File: config.mk
export PLATFORM = asap7
export DESIGN_NAME = seven_segment_capture_flat
export DESIGN_NICKNAME = d
export VERILOG_FILES = /design/src/rtl/seven_segment_capture_if.sv /design/src/rtl/seven_segment_capture.sv /design/src/flat_wrapper.sv
export SDC_FILE = /design/constraint.sdc
export NUM_CORES = 1
export LEC_CHECK = 0
export BUFFER_PORTS_ARGS = -buffer_cell BUFx2_ASAP7_75t_R
export CAP_MARGIN = 0
export CORE_MARGIN = 0.75
export CORE_UTILIZATION = 40
export CORNER = TC
export DETAILED_ROUTE_END_ITERATION = 6
export PLACE_DENSITY_LB_ADDON = 0.25
export SYNTH_ARGS = -nofsm -noshare
export SYNTH_HDL_FRONTEND = slang
export SYNTH_SLANG_ARGS = --single-unit
File: constraint.sdc
# times in ps, capacitances in fF
create_clock -name clk -period 273 [get_ports clk]
set_input_delay 13.65 -clock clk [delete_from_list [all_inputs] [get_ports clk]]
set_output_delay 13.65 -clock clk [all_outputs]
set_load 2 [all_outputs]
File: src/rtl/seven_segment_capture_if.sv
// Bundles the multiplexed display bus and the captured-frame VALID/READY stream.
// master = capture block (consumes the display, sources frames); slave = environment.
interface seven_segment_capture_if;
  logic [3:0]  an;
  logic        ca;
  logic        cb;
  logic        cc;
  logic        cd;
  logic        ce;
  logic        cf;
  logic        cg;
  logic [15:0] data;
  logic        valid;
  logic        ready;
  logic [3:0]  dig_ok;
  logic        ovr;

  modport master (
    input  an, ca, cb, cc, cd, ce, cf, cg, ready,
    output data, valid, dig_ok, ovr
  );

  modport slave (
    output an, ca, cb, cc, cd, ce, cf, cg, ready,
    input  data, valid, dig_ok, ovr
  );
endinterface

File: src/rtl/seven_segment_capture.sv
// Recovers the 16-bit hex word shown on a multiplexed 4-digit common-anode display.
// Define SEVEN_SEG_GLYPH_CHECK_EN to track per-digit glyph legality on DIG_OK.
module seven_segment_capture #(
  parameter int unsigned StableCycles = 4
) (
  input logic                    clk,
  input logic                    rst_n,
  seven_segment_capture_if.master bus
);

  localparam logic [7:0] StableCnt = 8'(StableCycles);

  // Lit patterns {g,f,e,d,c,b,a} indexed by nibble value.
  localparam logic [6:0] Glyph [16] = '{
    7'h3F, 7'h06, 7'h5B, 7'h4F, 7'h66, 7'h6D, 7'h7D, 7'h07,
    7'h7F, 7'h6F, 7'h77, 7'h7C, 7'h39, 7'h5E, 7'h79, 7'h71
  };

  logic [3:0]  an_s1_q, an_s2_q;
  logic [6:0]  seg_s1_q, seg_s2_q;
  logic [10:0] pat_q, pat_d;
  logic [7:0]  run_q, run_d;
  logic        taken_q, taken_d;
  logic [15:0] slot_nib_q, slot_nib_d;
  logic [3:0]  filled_q, filled_d;
  logic [15:0] data_q, data_d;
  logic        valid_q, valid_d;
  logic        ovr_q, ovr_d;

  logic        change;
  logic [3:0]  an_low;
  logic        one_low;
  logic        capture;
  logic [6:0]  lit;
  logic [3:0]  dec_nib;
  logic        complete;
  logic        load;

`ifdef SEVEN_SEG_GLYPH_CHECK_EN
  logic [3:0]  slot_ok_q, slot_ok_d;
  logic [3:0]  dig_ok_q, dig_ok_d;
  logic        dec_legal;
`endif

  always_comb begin
    pat_d   = {an_s2_q, seg_s2_q};
    change  = (pat_d != pat_q);
    an_low  = ~pat_q[10:7];
    one_low = (an_low != 4'h0) && ((an_low & (an_low - 4'd1)) == 4'h0);
    // The dwell being judged is the one recorded in pat_q; a change arriving on the
    // same edge only starts the next dwell.
    capture = (run_q == StableCnt) && one_low && !taken_q;
    lit     = ~pat_q[6:0];

    dec_nib = 4'h0;
    for (int i = 0; i < 16; i++) begin
      if (lit == Glyph[i]) dec_nib = 4'(i);
    end
`ifdef SEVEN_SEG_GLYPH_CHECK_EN
    dec_legal = (dec_nib != 4'h0) || (lit == Glyph[0]);
`endif

    if (change) begin
      run_d   = 8'd1;
      taken_d = 1'b0;
    end else begin
      run_d   = (run_q != 8'hFF) ? run_q + 8'd1 : run_q;
      taken_d = taken_q | capture;
    end

    complete   = (filled_q == 4'hF);
    slot_nib_d = slot_nib_q;
    filled_d   = complete ? 4'h0 : filled_q;
`ifdef SEVEN_SEG_GLYPH_CHECK_EN
    slot_ok_d  = slot_ok_q;
`endif
    for (int i = 0; i < 4; i++) begin
      if (capture && an_low[i]) begin
        slot_nib_d[4*i +: 4] = dec_nib;
        filled_d[i]          = 1'b1;
`ifdef SEVEN_SEG_GLYPH_CHECK_EN
        slot_ok_d[i]         = dec_legal;
`endif
      end
    end

    // A finished frame is only accepted if the output register is free this edge.
    load    = complete && (!valid_q || bus.ready);
    data_d  = load ? slot_nib_q : data_q;
    valid_d = load ? 1'b1 : (valid_q && !bus.ready);
    ovr_d   = ovr_q | (complete && !load);
`ifdef SEVEN_SEG_GLYPH_CHECK_EN
    dig_ok_d = load ? slot_ok_q : dig_ok_q;
`endif
  end

  always_ff @(posedge clk or negedge rst_n) begin
    if (!rst_n) begin
      an_s1_q    <= 4'hF;
      an_s2_q    <= 4'hF;
      seg_s1_q   <= 7'h7F;
      seg_s2_q   <= 7'h7F;
      pat_q      <= 11'h7FF;
      run_q      <= 8'd0;
      taken_q    <= 1'b0;
      slot_nib_q <= 16'h0;
      filled_q   <= 4'h0;
      data_q     <= 16'h0;
      valid_q    <= 1'b0;
      ovr_q      <= 1'b0;
    end else begin
      an_s1_q    <= bus.an;
      an_s2_q    <= an_s1_q;
      seg_s1_q   <= {bus.cg, bus.cf, bus.ce, bus.cd, bus.cc, bus.cb, bus.ca};
      seg_s2_q   <= seg_s1_q;
      pat_q      <= pat_d;
      run_q      <= run_d;
      taken_q    <= taken_d;
      slot_nib_q <= slot_nib_d;
      filled_q   <= filled_d;
      data_q     <= data_d;
      valid_q    <= valid_d;
      ovr_q      <= ovr_d;
    end
  end

`ifdef SEVEN_SEG_GLYPH_CHECK_EN
  always_ff @(posedge clk or negedge rst_n) begin
    if (!rst_n) begin
      slot_ok_q <= 4'h0;
      dig_ok_q  <= 4'h0;
    end else begin
      slot_ok_q <= slot_ok_d;
      dig_ok_q  <= dig_ok_d;
    end
  end

  assign bus.dig_ok = dig_ok_q;
`else
  assign bus.dig_ok = 4'hF;
`endif

  assign bus.data  = data_q;
  assign bus.valid = valid_q;
  assign bus.ovr   = ovr_q;

endmodule

File: src/flat_wrapper.sv
// flat-port wrapper written by rule: the top's interface ports become plain ports
module seven_segment_capture_flat 
#(
  parameter int unsigned StableCycles = 4
)
  (clk, rst_n, bus_an, bus_ca, bus_cb, bus_cc, bus_cd, bus_ce, bus_cf, bus_cg, bus_ready, bus_data, bus_valid, bus_dig_ok, bus_ovr);
  seven_segment_capture_if bus_i ();
  input logic clk;
  input logic rst_n;
  input wire logic [$bits(bus_i.an)-1:0] bus_an;
  input wire logic [$bits(bus_i.ca)-1:0] bus_ca;
  input wire logic [$bits(bus_i.cb)-1:0] bus_cb;
  input wire logic [$bits(bus_i.cc)-1:0] bus_cc;
  input wire logic [$bits(bus_i.cd)-1:0] bus_cd;
  input wire logic [$bits(bus_i.ce)-1:0] bus_ce;
  input wire logic [$bits(bus_i.cf)-1:0] bus_cf;
  input wire logic [$bits(bus_i.cg)-1:0] bus_cg;
  input wire logic [$bits(bus_i.ready)-1:0] bus_ready;
  output wire logic [$bits(bus_i.data)-1:0] bus_data;
  output wire logic [$bits(bus_i.valid)-1:0] bus_valid;
  output wire logic [$bits(bus_i.dig_ok)-1:0] bus_dig_ok;
  output wire logic [$bits(bus_i.ovr)-1:0] bus_ovr;
  assign bus_i.an = bus_an;
  assign bus_i.ca = bus_ca;
  assign bus_i.cb = bus_cb;
  assign bus_i.cc = bus_cc;
  assign bus_i.cd = bus_cd;
  assign bus_i.ce = bus_ce;
  assign bus_i.cf = bus_cf;
  assign bus_i.cg = bus_cg;
  assign bus_i.ready = bus_ready;
  assign bus_data = bus_i.data;
  assign bus_valid = bus_i.valid;
  assign bus_dig_ok = bus_i.dig_ok;
  assign bus_ovr = bus_i.ovr;
  seven_segment_capture #(.StableCycles(StableCycles)) u_core (.clk(clk), .rst_n(rst_n), .bus(bus_i));
endmodule
* Word-level counts from Yosys, hierarchy flattened
Index checks and enable logic that the tools add are counted.
** Operators by class
- Add/sub/neg operators :: 2
- Equal/unequal tests :: 19
- Multiplexer cells :: 24
- Bitwise operators :: 5
- Reductions and logical operators :: 22
** Operator list (count)
- equality test 7 bit (second input constant) :: 12
- 2-to-1 mux 4 bit :: 15
- 2-to-1 mux 8 bit :: 2
- equality test 7 x 3 -> 1 bit (second input constant) :: 2
- != test 11 bit :: 1
- logical AND 1 bit :: 10
- nonzero test 2 bit :: 5
- adder 8 x 1 -> 8 bit (second input constant) :: 1
- equality test 8 x 3 -> 1 bit (second input constant) :: 1
- != test 8 bit (second input constant) :: 1
- equality test 7 x 6 -> 1 bit (second input constant) :: 1
- 2-to-1 mux 1 bit :: 7
- NOT 7 bit :: 1
- AND 4 bit :: 1
- equality test 4 bit (second input constant) :: 1
- logical NOT 1 bit :: 4
- logical NOT 4 bit :: 1
- NOT 4 bit :: 1
- nonzero test 4 bit :: 1
- subtractor 4 x 1 -> 4 bit (second input constant) :: 1
- OR 1 bit :: 2
- logical OR 1 bit :: 1
** Storage, ports and cells
- Register bits after elaboration :: 80
- Input bits :: 14
- Output and inout port bits :: 22
- Word-level logic and storage cells :: 90

* Longest topological paths before layout
Gate-level depths: netlist of run 1.
- Depth after elaboration :: 17
- Gate-level depth with buffers :: 7
- Depth with buffers taken out :: 5

* Least setup slack after synthesis of run 1
Ideal clock, no wire load.
- Kind :: reg2reg
- Start point :: reg u_core.pat_q[3]
- End point :: reg u_core.slot_nib_q[12]
- Library setup time :: 24.6 ps
- Arrival time :: 245.6 ps
- Data required time :: 248.4 ps
- Path slack :: 2.8 ps
- Stages on the path, launching flop included :: 8
- Buffers on the path :: 2
- Clock period less this slack :: 270.2 ps
- Path through :: DFFASRHQNx1 -> BUFx6f -> AND4x1 -> AND4x1 -> NOR2x1 -> OA211x2 -> BUFx3 -> AOI21x1
** On the way
- Cells in the longest elaborated chain, start to end :: 17
- Elaborated cells on any way between the ends :: 31
- Those cells by class :: 15 x eq/ne; 15 x mux; 1 x bitwise
** Ends and longest elaborated chain
- start: declaration :: line seven_segment_capture.sv:21 : logic [10:0] pat_q, pat_d;
- start signal: assignment :: line seven_segment_capture.sv:116 : pat_q <= pat_d;
- NOT 7 bit * :: line seven_segment_capture.sv:53 : lit = ~pat_q[6:0];
- equality test 7 x 3 -> 1 bit :: line seven_segment_capture.sv:57 : if (lit == Glyph[i]) dec_nib = 4'(i);
- 2-to-1 mux 1 bit :: line seven_segment_capture.sv:57
- 2-to-1 mux 4 bit (13 in series) :: line seven_segment_capture.sv:57
- 2-to-1 mux 4 bit * :: line seven_segment_capture.sv:57
- end signal: assignment :: line seven_segment_capture.sv:119 : slot_nib_q <= slot_nib_d;
- end: declaration :: line seven_segment_capture.sv:24 : logic [15:0] slot_nib_q, slot_nib_d;
Every way passes the cells marked *; elsewhere a longest branch is shown, timed or not.
A chain may end at the register's enable or synchronous reset.

* Final worst setup path of run 1
- Start point :: reg u_core.pat_q[8]
- End point :: reg u_core.slot_nib_q[9]
** On the way
- Cells in the longest elaborated chain, start to end :: 8
- Elaborated cells on any way between the ends :: 9
- Those cells by class :: 1 x add/sub; 2 x bitwise; 6 x reduce/logical
** Ends and longest elaborated chain
- NOT 4 bit * :: line seven_segment_capture.sv:48 : an_low = ~pat_q[10:7];
- subtractor 4 x 1 -> 4 bit :: line seven_segment_capture.sv:49 : one_low = (an_low != 4'h0) && ((an_low & (an_low - 4'd1)) == 4'h0);
- AND 4 bit :: line seven_segment_capture.sv:49
- logical NOT 4 bit :: line seven_segment_capture.sv:49
- logical AND 1 bit * :: line seven_segment_capture.sv:49
- logical AND 1 bit * (2 in series) :: line seven_segment_capture.sv:52 : capture = (run_q == StableCnt) && one_low && !taken_q;
- logical AND 1 bit * :: line seven_segment_capture.sv:78 : if (capture && an_low[i]) begin
Marks and branches as above.

==> flow_metrics.env, run 1 <==
export IMPL_status="finished, violations left"
export IMPL_violations="negative hold slack"
export IMPL_drc=0
export IMPL_dieArea_um2=169
export IMPL_areaGrowthSynthToFinish_pct=26.6
export IMPL_initial_core_util_pct=40.7
export IMPL_critPathKind="flop to flop"
export IMPL_clk_insertion_delay_late_ps=64
export IMPL_ir_drop_uv=2760
export IMPL_place_port_buffers=31
export IMPL_yosys_warnings=1
export IMPL_cp_arrival_ps=312
export IMPL_yosysTopAreaCell="DFFASRHQNx1"
export IMPL_final_area_um2=66.8
export IMPL_diodes=0
export IMPL_numCtsBuffers=9
export IMPL_final_util_pct=51.5
export IMPL_gr_usage_all_layers_pct=6.49
export IMPL_coreArea_um2=130
export IMPL_crit_path_end_kind="flop"
export IMPL_clock_sinks=80
export IMPL_synthCells=331
export IMPL_final_setup_viol_count=0
export IMPL_grt_pass1_vias=3132
export IMPL_detail_route_antenna_nets=0
export IMPL_yosys_top_cells_area="DFFASRHQNx1 (57%), INVx1 (5.1%), NAND2x1 (4.3%)"
export IMPL_rsz0062_at_grt="no"
export IMPL_placed_cell_area_um2=61.5
export IMPL_place_congestion=0.538
export IMPL_synthDistinctLibCells=31
export IMPL_min_path_type="input pin to asynchronous set/reset pin"
export IMPL_power_density_nw_per_um2=7790
export IMPL_rows=42
export IMPL_drv_slew=0
export IMPL_synth_top_cell_area_share_pct=57.4
export IMPL_wl_per_cell_um=1.34
export IMPL_clockRootBuffer="BUFx4"
export IMPL_chipHeight_um=13.0
export IMPL_leakage_nw=49.6
export IMPL_pin_count=36
export IMPL_worst_slew_pin_slew_ps=149
export IMPL_syn_area_um2=52.8
export IMPL_dp_hpwl_um=562
export IMPL_hold_viol=1
export IMPL_cts_tree="done"
export IMPL_wl_m2_um=306
export IMPL_clockBufferDepth=2
export IMPL_fmax_mhz=3750
export IMPL_synth_seq_cells=80
export IMPL_htreeDepth=3
export IMPL_fin_nets=525
export IMPL_async_flop_share_pct=100
export IMPL_cap_violations=0
export IMPL_drt_iter0_drc=57
export IMPL_ys_flop_type="DFFASRHQNx1"
export IMPL_finalWirelength_um=805
export IMPL_required_ps=319
export IMPL_wl_m4_um=61
export IMPL_first_pass_iters=3
export IMPL_start_kind="flop"
export IMPL_via_per_inst=5.41
export IMPL_holdWs_ps=-0.542
export IMPL_synth_seq_area_share_pct=57.4
export IMPL_final_min_period_over_clock_period_pct=97.6
export IMPL_finClkSkew_ps=4.79
export IMPL_cts_clk_slew_worst_paths_ps=25
export IMPL_crit_fanout=9
export IMPL_yosysMostFrequentCell="DFFASRHQNx1"
export IMPL_drive_gt1_share_pct=35.1
export IMPL_via_count=3246
export IMPL_die_x_um=13.0
export IMPL_ys_top_cells_by_count="DFFASRHQNx1 (80), INVx1 (61), NAND2x1 (26), AND2x2 (22), AOI21x1 (19)"
export IMPL_n_fill_cell=648
export IMPL_min_period_ps=266
export IMPL_overflow=0
export IMPL_wl_m3_um=419
export IMPL_maxSlewHeadroom_pct=53.4
export IMPL_syn_area_per_cell_um2=0.159
export IMPL_grt_pass1_wl_mm=1.38
export IMPL_grt_max_degree=36
path summary, 6_finish.rpt:
path	start	to	slack, ps	depth (start not counted)
setup / recovery	u_core.pat_q[8]	u_core.slot_nib_q[9]	7	5
setup reg to reg	u_core.pat_q[8]	u_core.slot_nib_q[9]	7	5
max in group asynchronous	rst_n	u_core.run_q[3]	197	3
hold / removal	rst_n	u_core.pat_q[6]	-0.5	2
min in group clk	bus_ready	u_core.bus.ovr	6	5
hold reg to reg	u_core.seg_s1_q[0]	u_core.seg_s2_q[0]	43	1
final cells by class:
type,count,area [µm²],share of cell area [%]
tie,84,3.67,5.50
inverter,61,2.67,3.99
tap,84,2.45,3.66
timing repair buffer,107,8.33,12.5
multi-input combinational,168,17.8,26.7
sequential,80,30.3,45.4
clock buffer,12,1.24,1.85
clock inverter,4,0.350,0.523
worst max-delay path, cell delays in order (launching register included):
cell         delay [ps]
DFFASRHQNx1          70
BUFx3                34
AO221x2              44
OR5x1                61
AND2x2               28
AOI21x1              11
logic make-up after synthesis:
logic type	share of synthesized area, %
other	0.0829
buffers and inverters	8.75
AOI/OAI and AO/OA	10.9
DFF	57.4
and+or+nand+nor	18.8
xor gates and xnor gates	4.03
per-stage QoR:
stage	hold slack, ps	worst slack [ps]	power, mW	std cells	TNS (ps)
global route	1.51	0.0882	0.539	600	0
global placement	19.1	0.349	0.310	533	0
CTS	2.56	6.09	0.524	599	0
floorplan	-13.0	2.81	0.298	414	0
detailed placement	19.1	-1.07	0.311	533	-1.07
finish	-0.542	6.61	0.521	600	0
repair_timing:
action | in CTS | in global routing
hold endpoints to repair | 25 | 0
setup endpoints to repair | 4 | 2
gates resized for setup | 1 | 0
pin swaps | 0 | 3
hold buffers | 49 | 0
setup buffers | 1 | 1
cells in the final DEF, fill, tap and decap left out, types with 2 or more instances in the layout:
cell,count
OR5x1,4
BUFx6f,2
NAND3x1,2
AND3x1,13
AND4x1,9
BUFx2,81
INVx3,2
OAI21x1,6
OR4x1,2
NOR3x1,2
NOR2x1,7
XNOR2x1,3
AND5x1,5
OR3x1,6
AND4x2,2
AND2x2,22
DFFASRHQNx1,80
INVx1,61
AO21x1,5
OA211x2,3
AOI21x1,19
TIEHIx1,84
XNOR2x2,8
OA21x2,17
NAND2x1,26
BUFx3,26
BUFx4,9
XOR2x2,2
sequential cells by signal, summed over array words and instances (netlist names), 4 cells and up:
name	count
u_core.slot_nib_q	16
u_core.filled_q	4
u_core.an_s2_q	4
u_core.pat_q	11
u_core.an_s1_q	4
u_core.run_q	8
u_core.seg_s1_q	7
u_core.seg_s2_q	7
u_core.bus.data	16
report_power, final:
part | switching [mW] | internal [mW]
logic | 0.0327 | 0.0253
registers | 0.00563 | 0.252
clock network | 0.119 | 0.0859
metal layers:
metal / share of wire, % / GRT usage (%)
M7: 0 / 0
M6: 0 / 0
M5: 2.2 / 2.03
M4: 7.6 / 2.57
M3: 52 / 13.7
M2: 38 / 13.5
Note: power is estimated with default switching activity, not from simulation.
==> run 2, diff against run 1 <==
--- a/config.mk
+++ b/config.mk
@@ -8,8 +8,9 @@
 export BUFFER_PORTS_ARGS = -buffer_cell BUFx2_ASAP7_75t_R
 export CAP_MARGIN = 0
 export CORE_MARGIN = 0.75
-export CORE_UTILIZATION = 40
+export CORE_UTILIZATION = 35
 export CORNER = TC
+export CTS_BUF_LIST = BUFx4_ASAP7_75t_R BUFx8_ASAP7_75t_R
 export DETAILED_ROUTE_END_ITERATION = 6
 export PLACE_DENSITY_LB_ADDON = 0.25
 export SYNTH_ARGS = -nofsm -noshare
==> run 2 against run 1 <==
  * Cell area increased by 0.22%
  * Register-to-register slack about the same
  * Die area rose by 13%
  * Sequential power barely moved
  * Clock power down 9.8%
  * Cell count increased by 0.83%
  * Maximum frequency decreased by 0.24%
  * The flow still finishes with violations (negative hold slack)
  * Routed wire length is 1.2% higher
  * Non-clock buffer count increased by 1
  * Critical endpoint is now u_core.run_q[6]
  * Critical path depth rose by 1
  * Core utilization is 6.5 points lower
  * Worst setup slack worse by 0.63 ps
==> flow_metrics.env, run 2 (synthesis gave the netlist of run 1 again) <==
export IMPL_via_count=3249
export IMPL_cp_arrival_ps=313
export IMPL_multiInputGateArea_um2=17.8
export IMPL_areaGrowthSynthToFinish_pct=26.9
export IMPL_numCtsBuffers=9
export IMPL_clockRootBuffer="BUFx4"
export IMPL_clockBufferDepth=2
export IMPL_worst_slew_pin_slew_ps=138
export IMPL_fin_ws_ps=5.98
export IMPL_ff_latch_area_um2=30.3
export IMPL_first_pass_iters=3
export IMPL_drv_slew=0
export IMPL_rsz0062_at_grt="yes"
export IMPL_dp_hpwl_um=586
export IMPL_start_kind="flop"
export IMPL_cts_resized=0
export IMPL_crit_path_end_kind="flop"
export IMPL_fmax_mhz=3740
export IMPL_cts_tree="done"
export IMPL_htreeDepth=3
export IMPL_maxSlewHeadroom_pct=56.7
export IMPL_clk_insertion_delay_late_ps=63
export IMPL_wl_per_cell_um=1.35
export IMPL_detail_route_antenna_nets=0
export IMPL_grtUsagem2_pct=11.6
export IMPL_drive_gt1_share_pct=34.8
export IMPL_use_m4_pct=2.35
export IMPL_chipHeight_um=13.8
export IMPL_place_congestion=0.543
export IMPL_min_period_ps=267
export IMPL_hold_viol=3
export IMPL_finClkSkew_ps=4.14
export IMPL_final_setup_viol_count=0
export IMPL_diodes=0
export IMPL_gr_usage_all_layers_pct=5.84
export IMPL_ir_drop_uv=2070
export IMPL_die_x_um=13.8
export IMPL_n_fill_cell=734
export IMPL_crit_fanout=9
export IMPL_clock_sinks=80
export IMPL_pin_count=36
export IMPL_place_port_buffers=31
export IMPL_critPathCapture="u_core.run_q[6]"
export IMPL_mostFrequentLayoutCells="TIEHIx1 (84), DFFASRHQNx1 (80), BUFx2 (78)"
export IMPL_overflow=0
export IMPL_status="finished, violations left"
export IMPL_cap_violations=0
export IMPL_initial_core_util_pct=35.4
export IMPL_violations="negative hold slack"
export IMPL_cts_clk_slew_worst_paths_ps=23
export IMPL_drt_iter0_drc=62
export IMPL_r2r_start="u_core.seg_s2_q[0]"
export IMPL_final_min_period_over_clock_period_pct=97.8
export IMPL_required_ps=319
export IMPL_fin_nets=526
export IMPL_power_density_nw_per_um2=7470
export IMPL_dieArea_um2=190
export IMPL_m3_usage_pct=12.5
export IMPL_critPathKind="flop to flop"
export IMPL_min_path_type="input pin to asynchronous set/reset pin"
export IMPL_holdWs_ps=-0.695
export IMPL_coreArea_um2=149
export IMPL_finalWirelength_um=815
export IMPL_busiest_layer="M3"
export IMPL_pre_cts_ws_ps=-1.43
export IMPL_final_common_cell="TIEHIx1"
export IMPL_drc=0
export IMPL_setup_tns_final_ps=0
export IMPL_grt_max_degree=36
export IMPL_grt_pass1_vias=3187
export IMPL_rows=45
export IMPL_reg2reg_slack_ps=6
export IMPL_reg2reg_to="u_core.run_q[6]"
export IMPL_r2r_cells=6
export IMPL_leakage_nw=50.1
export IMPL_critical_path_startpoint="u_core.seg_s2_q[0]"
export IMPL_grt_pass1_wl_mm=1.44
export IMPL_via_per_inst=5.37
run 2: worst min path at each step:
stage | endpoint | depth (start not counted) | startpoint | slack [ps]
3_5_place_dp | u_core.seg_s1_q[1] | 1 | bus_cb | 19
5_1_grt | u_core.pat_q[7] | 2 | rst_n | 0.5
4_1_cts | u_core.pat_q[7] | 2 | rst_n | 0.2
2_1_floorplan | u_core.an_s1_q[0] | 0 | rst_n | -13
6_report | u_core.an_s1_q[3] | 2 | rst_n | -0.7
3_3_place_gp | u_core.seg_s1_q[4] | 1 | bus_ce | 19
run 2: where the power goes:
part	leakage, nW	internal (mW)	switching, mW
clock	1.57	0.0763	0.109
sequential	13.7	0.252	0.00565
combinational	34.8	0.0249	0.0322
run 2: layout make-up:
cell class,count,area share (%)
flip-flops and latches,80,45.3
multi-input cells,168,26.6
repair buffers,108,12.8
tie cells,84,5.48
inverters,61,3.98
well taps,90,3.92
clock buffers,10,1.63
clock inverters,4,0.392
run 2: per-stage QoR:
step	total power, mW	std cells	instance area [µm²]	hold slack (ps)	utilization [%]
final	0.500	605	67.0	-0.695	45.0
after CTS	0.505	603	66.8	0.167	44.9
after floorplan	0.298	414	56.4	-13.0	-
after global routing	0.522	605	67.0	0.532	45.0
after global placement	0.310	540	61.9	19.0	41.5
after detailed placement	0.311	540	61.9	19.1	41.5
run 2: metal layers:
metal / vias to the layer above / wire (µm)
M4: 19 / 53
M2: 1805 / 302
M3: 101 / 442
M5: 0 / 17
M6: 0 / 0
M7: - / 0
M1: 1324 / -
run 2: worst max-delay path, stage by stage, from the launching register on:
cell and delay (ps):
DFFASRHQNx1 65, XNOR2x2 33, AND4x1 29, AND5x1 38, AND4x1 35, BUFx6f 22, AND3x2 27
run 2: what timing repair did:
item,in CTS,in global routing
pin swaps,0,4
hold endpoints to repair,46,0
endpoints found under the setup margin,1,11
setup buffers,1,2
hold buffers,48,0
==> run 3, diff against run 2 <==
--- a/config.mk
+++ b/config.mk
@@ -10,8 +10,8 @@
 export CORE_MARGIN = 0.75
 export CORE_UTILIZATION = 35
 export CORNER = TC
-export CTS_BUF_LIST = BUFx4_ASAP7_75t_R BUFx8_ASAP7_75t_R
 export DETAILED_ROUTE_END_ITERATION = 6
+export HOLD_SLACK_MARGIN = 5.0
 export PLACE_DENSITY_LB_ADDON = 0.25
 export SYNTH_ARGS = -nofsm -noshare
 export SYNTH_HDL_FRONTEND = slang
==> run 3 against run 2 <==
  * The run now ends clean
  * Cell count up 0.66%
  * Global-route usage up 0.070 points
  * Largest power group unchanged
  * Sequential cell count unchanged
  * Power up 6.0%
  * Sequential power about the same
  * Routed wire length up 1.5%
  * Die area unchanged
  * Cell area up 0.85%
  * Register-to-register slack about the same
  * Core utilization up 0.38 points
  * Clock power up 16%
  * Clock skew about the same
==> flow_metrics.env, run 3 (synthesis gave the netlist of run 1 again) <==
export IMPL_critical_path_startpoint="u_core.run_q[0]"
export IMPL_numCtsBuffers=9
export IMPL_cap_violations=0
export IMPL_crit_buf_inv=1
export IMPL_die_x_um=13.8
export IMPL_place_port_buffers=31
export IMPL_coreArea_um2=149
export IMPL_dp_cells=540
export IMPL_first_pass_iters=4
export IMPL_finClkSkew_ps=4.19
export IMPL_clkPwrFrac_pct=40.4
export IMPL_seqPwrFrac_pct=48.6
export IMPL_clockRootBuffer="BUFx4"
export IMPL_r2r_start="u_core.run_q[0]"
export IMPL_grt_pass1_vias=3235
export IMPL_grt_pass1_wl_mm=1.46
export IMPL_cts_tree="done"
export IMPL_required_ps=320
export IMPL_final_common_cell="TIEHIx1"
export IMPL_gr_usage_all_layers_pct=5.91
export IMPL_overflow=0
export IMPL_slowest_stage="DFFASRHQNx1"
export IMPL_leakage_nw=50.8
export IMPL_path_cells="BUFx6f > OR4x1 > OR3x1 > XOR2x2 > AND2x2"
export IMPL_areaGrowthSynthToFinish_pct=28.0
export IMPL_clock_sinks=80
export IMPL_worst_slew_pin_slew_ps=200
export IMPL_power_density_nw_per_um2=7850
export IMPL_switchingPower_mw=0.148
export IMPL_cts_resized=0
export IMPL_ir_drop_uv=2100
export IMPL_critPathTopFamily="simple AND/OR/NAND/NOR gates"
export IMPL_min_path_type="input pin to asynchronous set/reset pin"
export IMPL_p_int_mw=0.383
export IMPL_dieArea_um2=190
export IMPL_holdWs_ps=9.21
export IMPL_final_area_um2=67.6
export IMPL_crit_fanout=6
export IMPL_pin_count=36
export IMPL_chipHeight_um=13.8
export IMPL_pre_cts_ws_ps=-1.43
export IMPL_start_kind="flop"
export IMPL_dp_hpwl_um=586
export IMPL_rows=45
export IMPL_fin_ws_ps=5.53
export IMPL_critPathKind="flop to flop"
export IMPL_setup_tns_final_ps=0
export IMPL_final_util_pct=45.4
export IMPL_fmax_mhz=3740
export IMPL_wl_per_cell_um=1.36
export IMPL_initial_core_util_pct=35.4
export IMPL_drt_iter0_drc=63
export IMPL_wl_m2_um=309
export IMPL_via_count=3260
export IMPL_cp_arrival_ps=314
export IMPL_status="finished clean"
export IMPL_diodes=0
export IMPL_final_min_period_over_clock_period_pct=98.0
export IMPL_fin_nets=530
export IMPL_drv_slew=0
export IMPL_final_setup_viol_count=0
export IMPL_drive_gt1_share_pct=35.3
export IMPL_detail_route_antenna_nets=0
export IMPL_place_congestion=0.543
export IMPL_clk_insertion_delay_late_ps=63
export IMPL_rsz0062_at_grt="yes"
export IMPL_final_cells=609
export IMPL_htreeDepth=3
export IMPL_finalWirelength_um=827
export IMPL_min_period_ps=267
export IMPL_drc=0
export IMPL_clockBufferDepth=2
export IMPL_wl_m3_um=450
export IMPL_mostFrequentLayoutCells="TIEHIx1 (84), BUFx2 (83), DFFASRHQNx1 (80)"
export IMPL_placed_cell_area_um2=61.9
export IMPL_cts_clk_slew_worst_paths_ps=23
export IMPL_n_fill_cell=727
export IMPL_hold_viol=0
export IMPL_fin_total_pwr_mw=0.530
export IMPL_p_comb_share_pct=11.0
export IMPL_max_stage_delay_ps=70
export IMPL_wl_m4_um=50
export IMPL_crit_path_end_kind="flop"
export IMPL_sw_frac_of_total_pct=27.8
export IMPL_grt_max_degree=34
export IMPL_via_per_inst=5.35
export IMPL_maxSlewHeadroom_pct=37.5
## run 3: timing repair
| action | in CTS | in global routing |
|---|---|---|
| hold buffers | 52 | 0 |
| endpoints found under the setup margin | 1 | 11 |
| gates cloned | 0 | 1 |
| pin swaps | 0 | 7 |
| endpoints found under the hold margin | 46 | 0 |
| setup buffers | 1 | 1 |
## run 3: area by class of cell
class	instances	area [µm²]	area share, %
multi-input combinational	168	17.8	26.3
sequential	80	30.3	44.9
timing repair buffer	112	8.82	13.1
clock inverter	2	0.146	0.216
tap	90	2.62	3.88
inverter	61	2.67	3.95
tie	84	3.67	5.44
clock buffer	12	1.50	2.22
## run 3: path summary, 6_finish.rpt
kind / end / slack [ps] / cells past startpoint
setup reg to reg: u_core.run_q[5] / 6 / 5
hold reg to reg: u_core.seg_s2_q[5] / 43 / 1
max in group asynchronous: u_core.pat_q[5] / 127 / 5
hold / removal: u_core.run_q[6] / 9 / 5
setup / recovery: u_core.run_q[5] / 6 / 5
min in group clk: u_core.seg_s1_q[2] / 16 / 5
## run 3: worst reg2reg max path: stages, from the launching register on
cell,delay (ps)
DFFASRHQNx1,70
BUFx6f,28
OR4x1,54
OR3x1,42
XOR2x2,37
AND2x2,19
## run 3: power groups by stage
stage	Clock, mW	Combinational (mW)	Sequential [mW]
finish	0.214	0.0581	0.258
global route	0.231	0.0622	0.258
CTS	0.220	0.0576	0.258
detailed placement	0	0.0452	0.266
global placement	0	0.0446	0.265
floorplan	0	0.0340	0.264
## run 3: metal layers
metal / track usage [%] / vias to the layer above / part of all wire [%]
M1: - / 1331 / -
M2: 11.8 / 1815 / 37
M3: 12.7 / 95 / 54
M4: 2.33 / 19 / 6.0
M5: 1.92 / 0 / 1.9
M6: 0 / 0 / 0
M7: 0 / - / 0
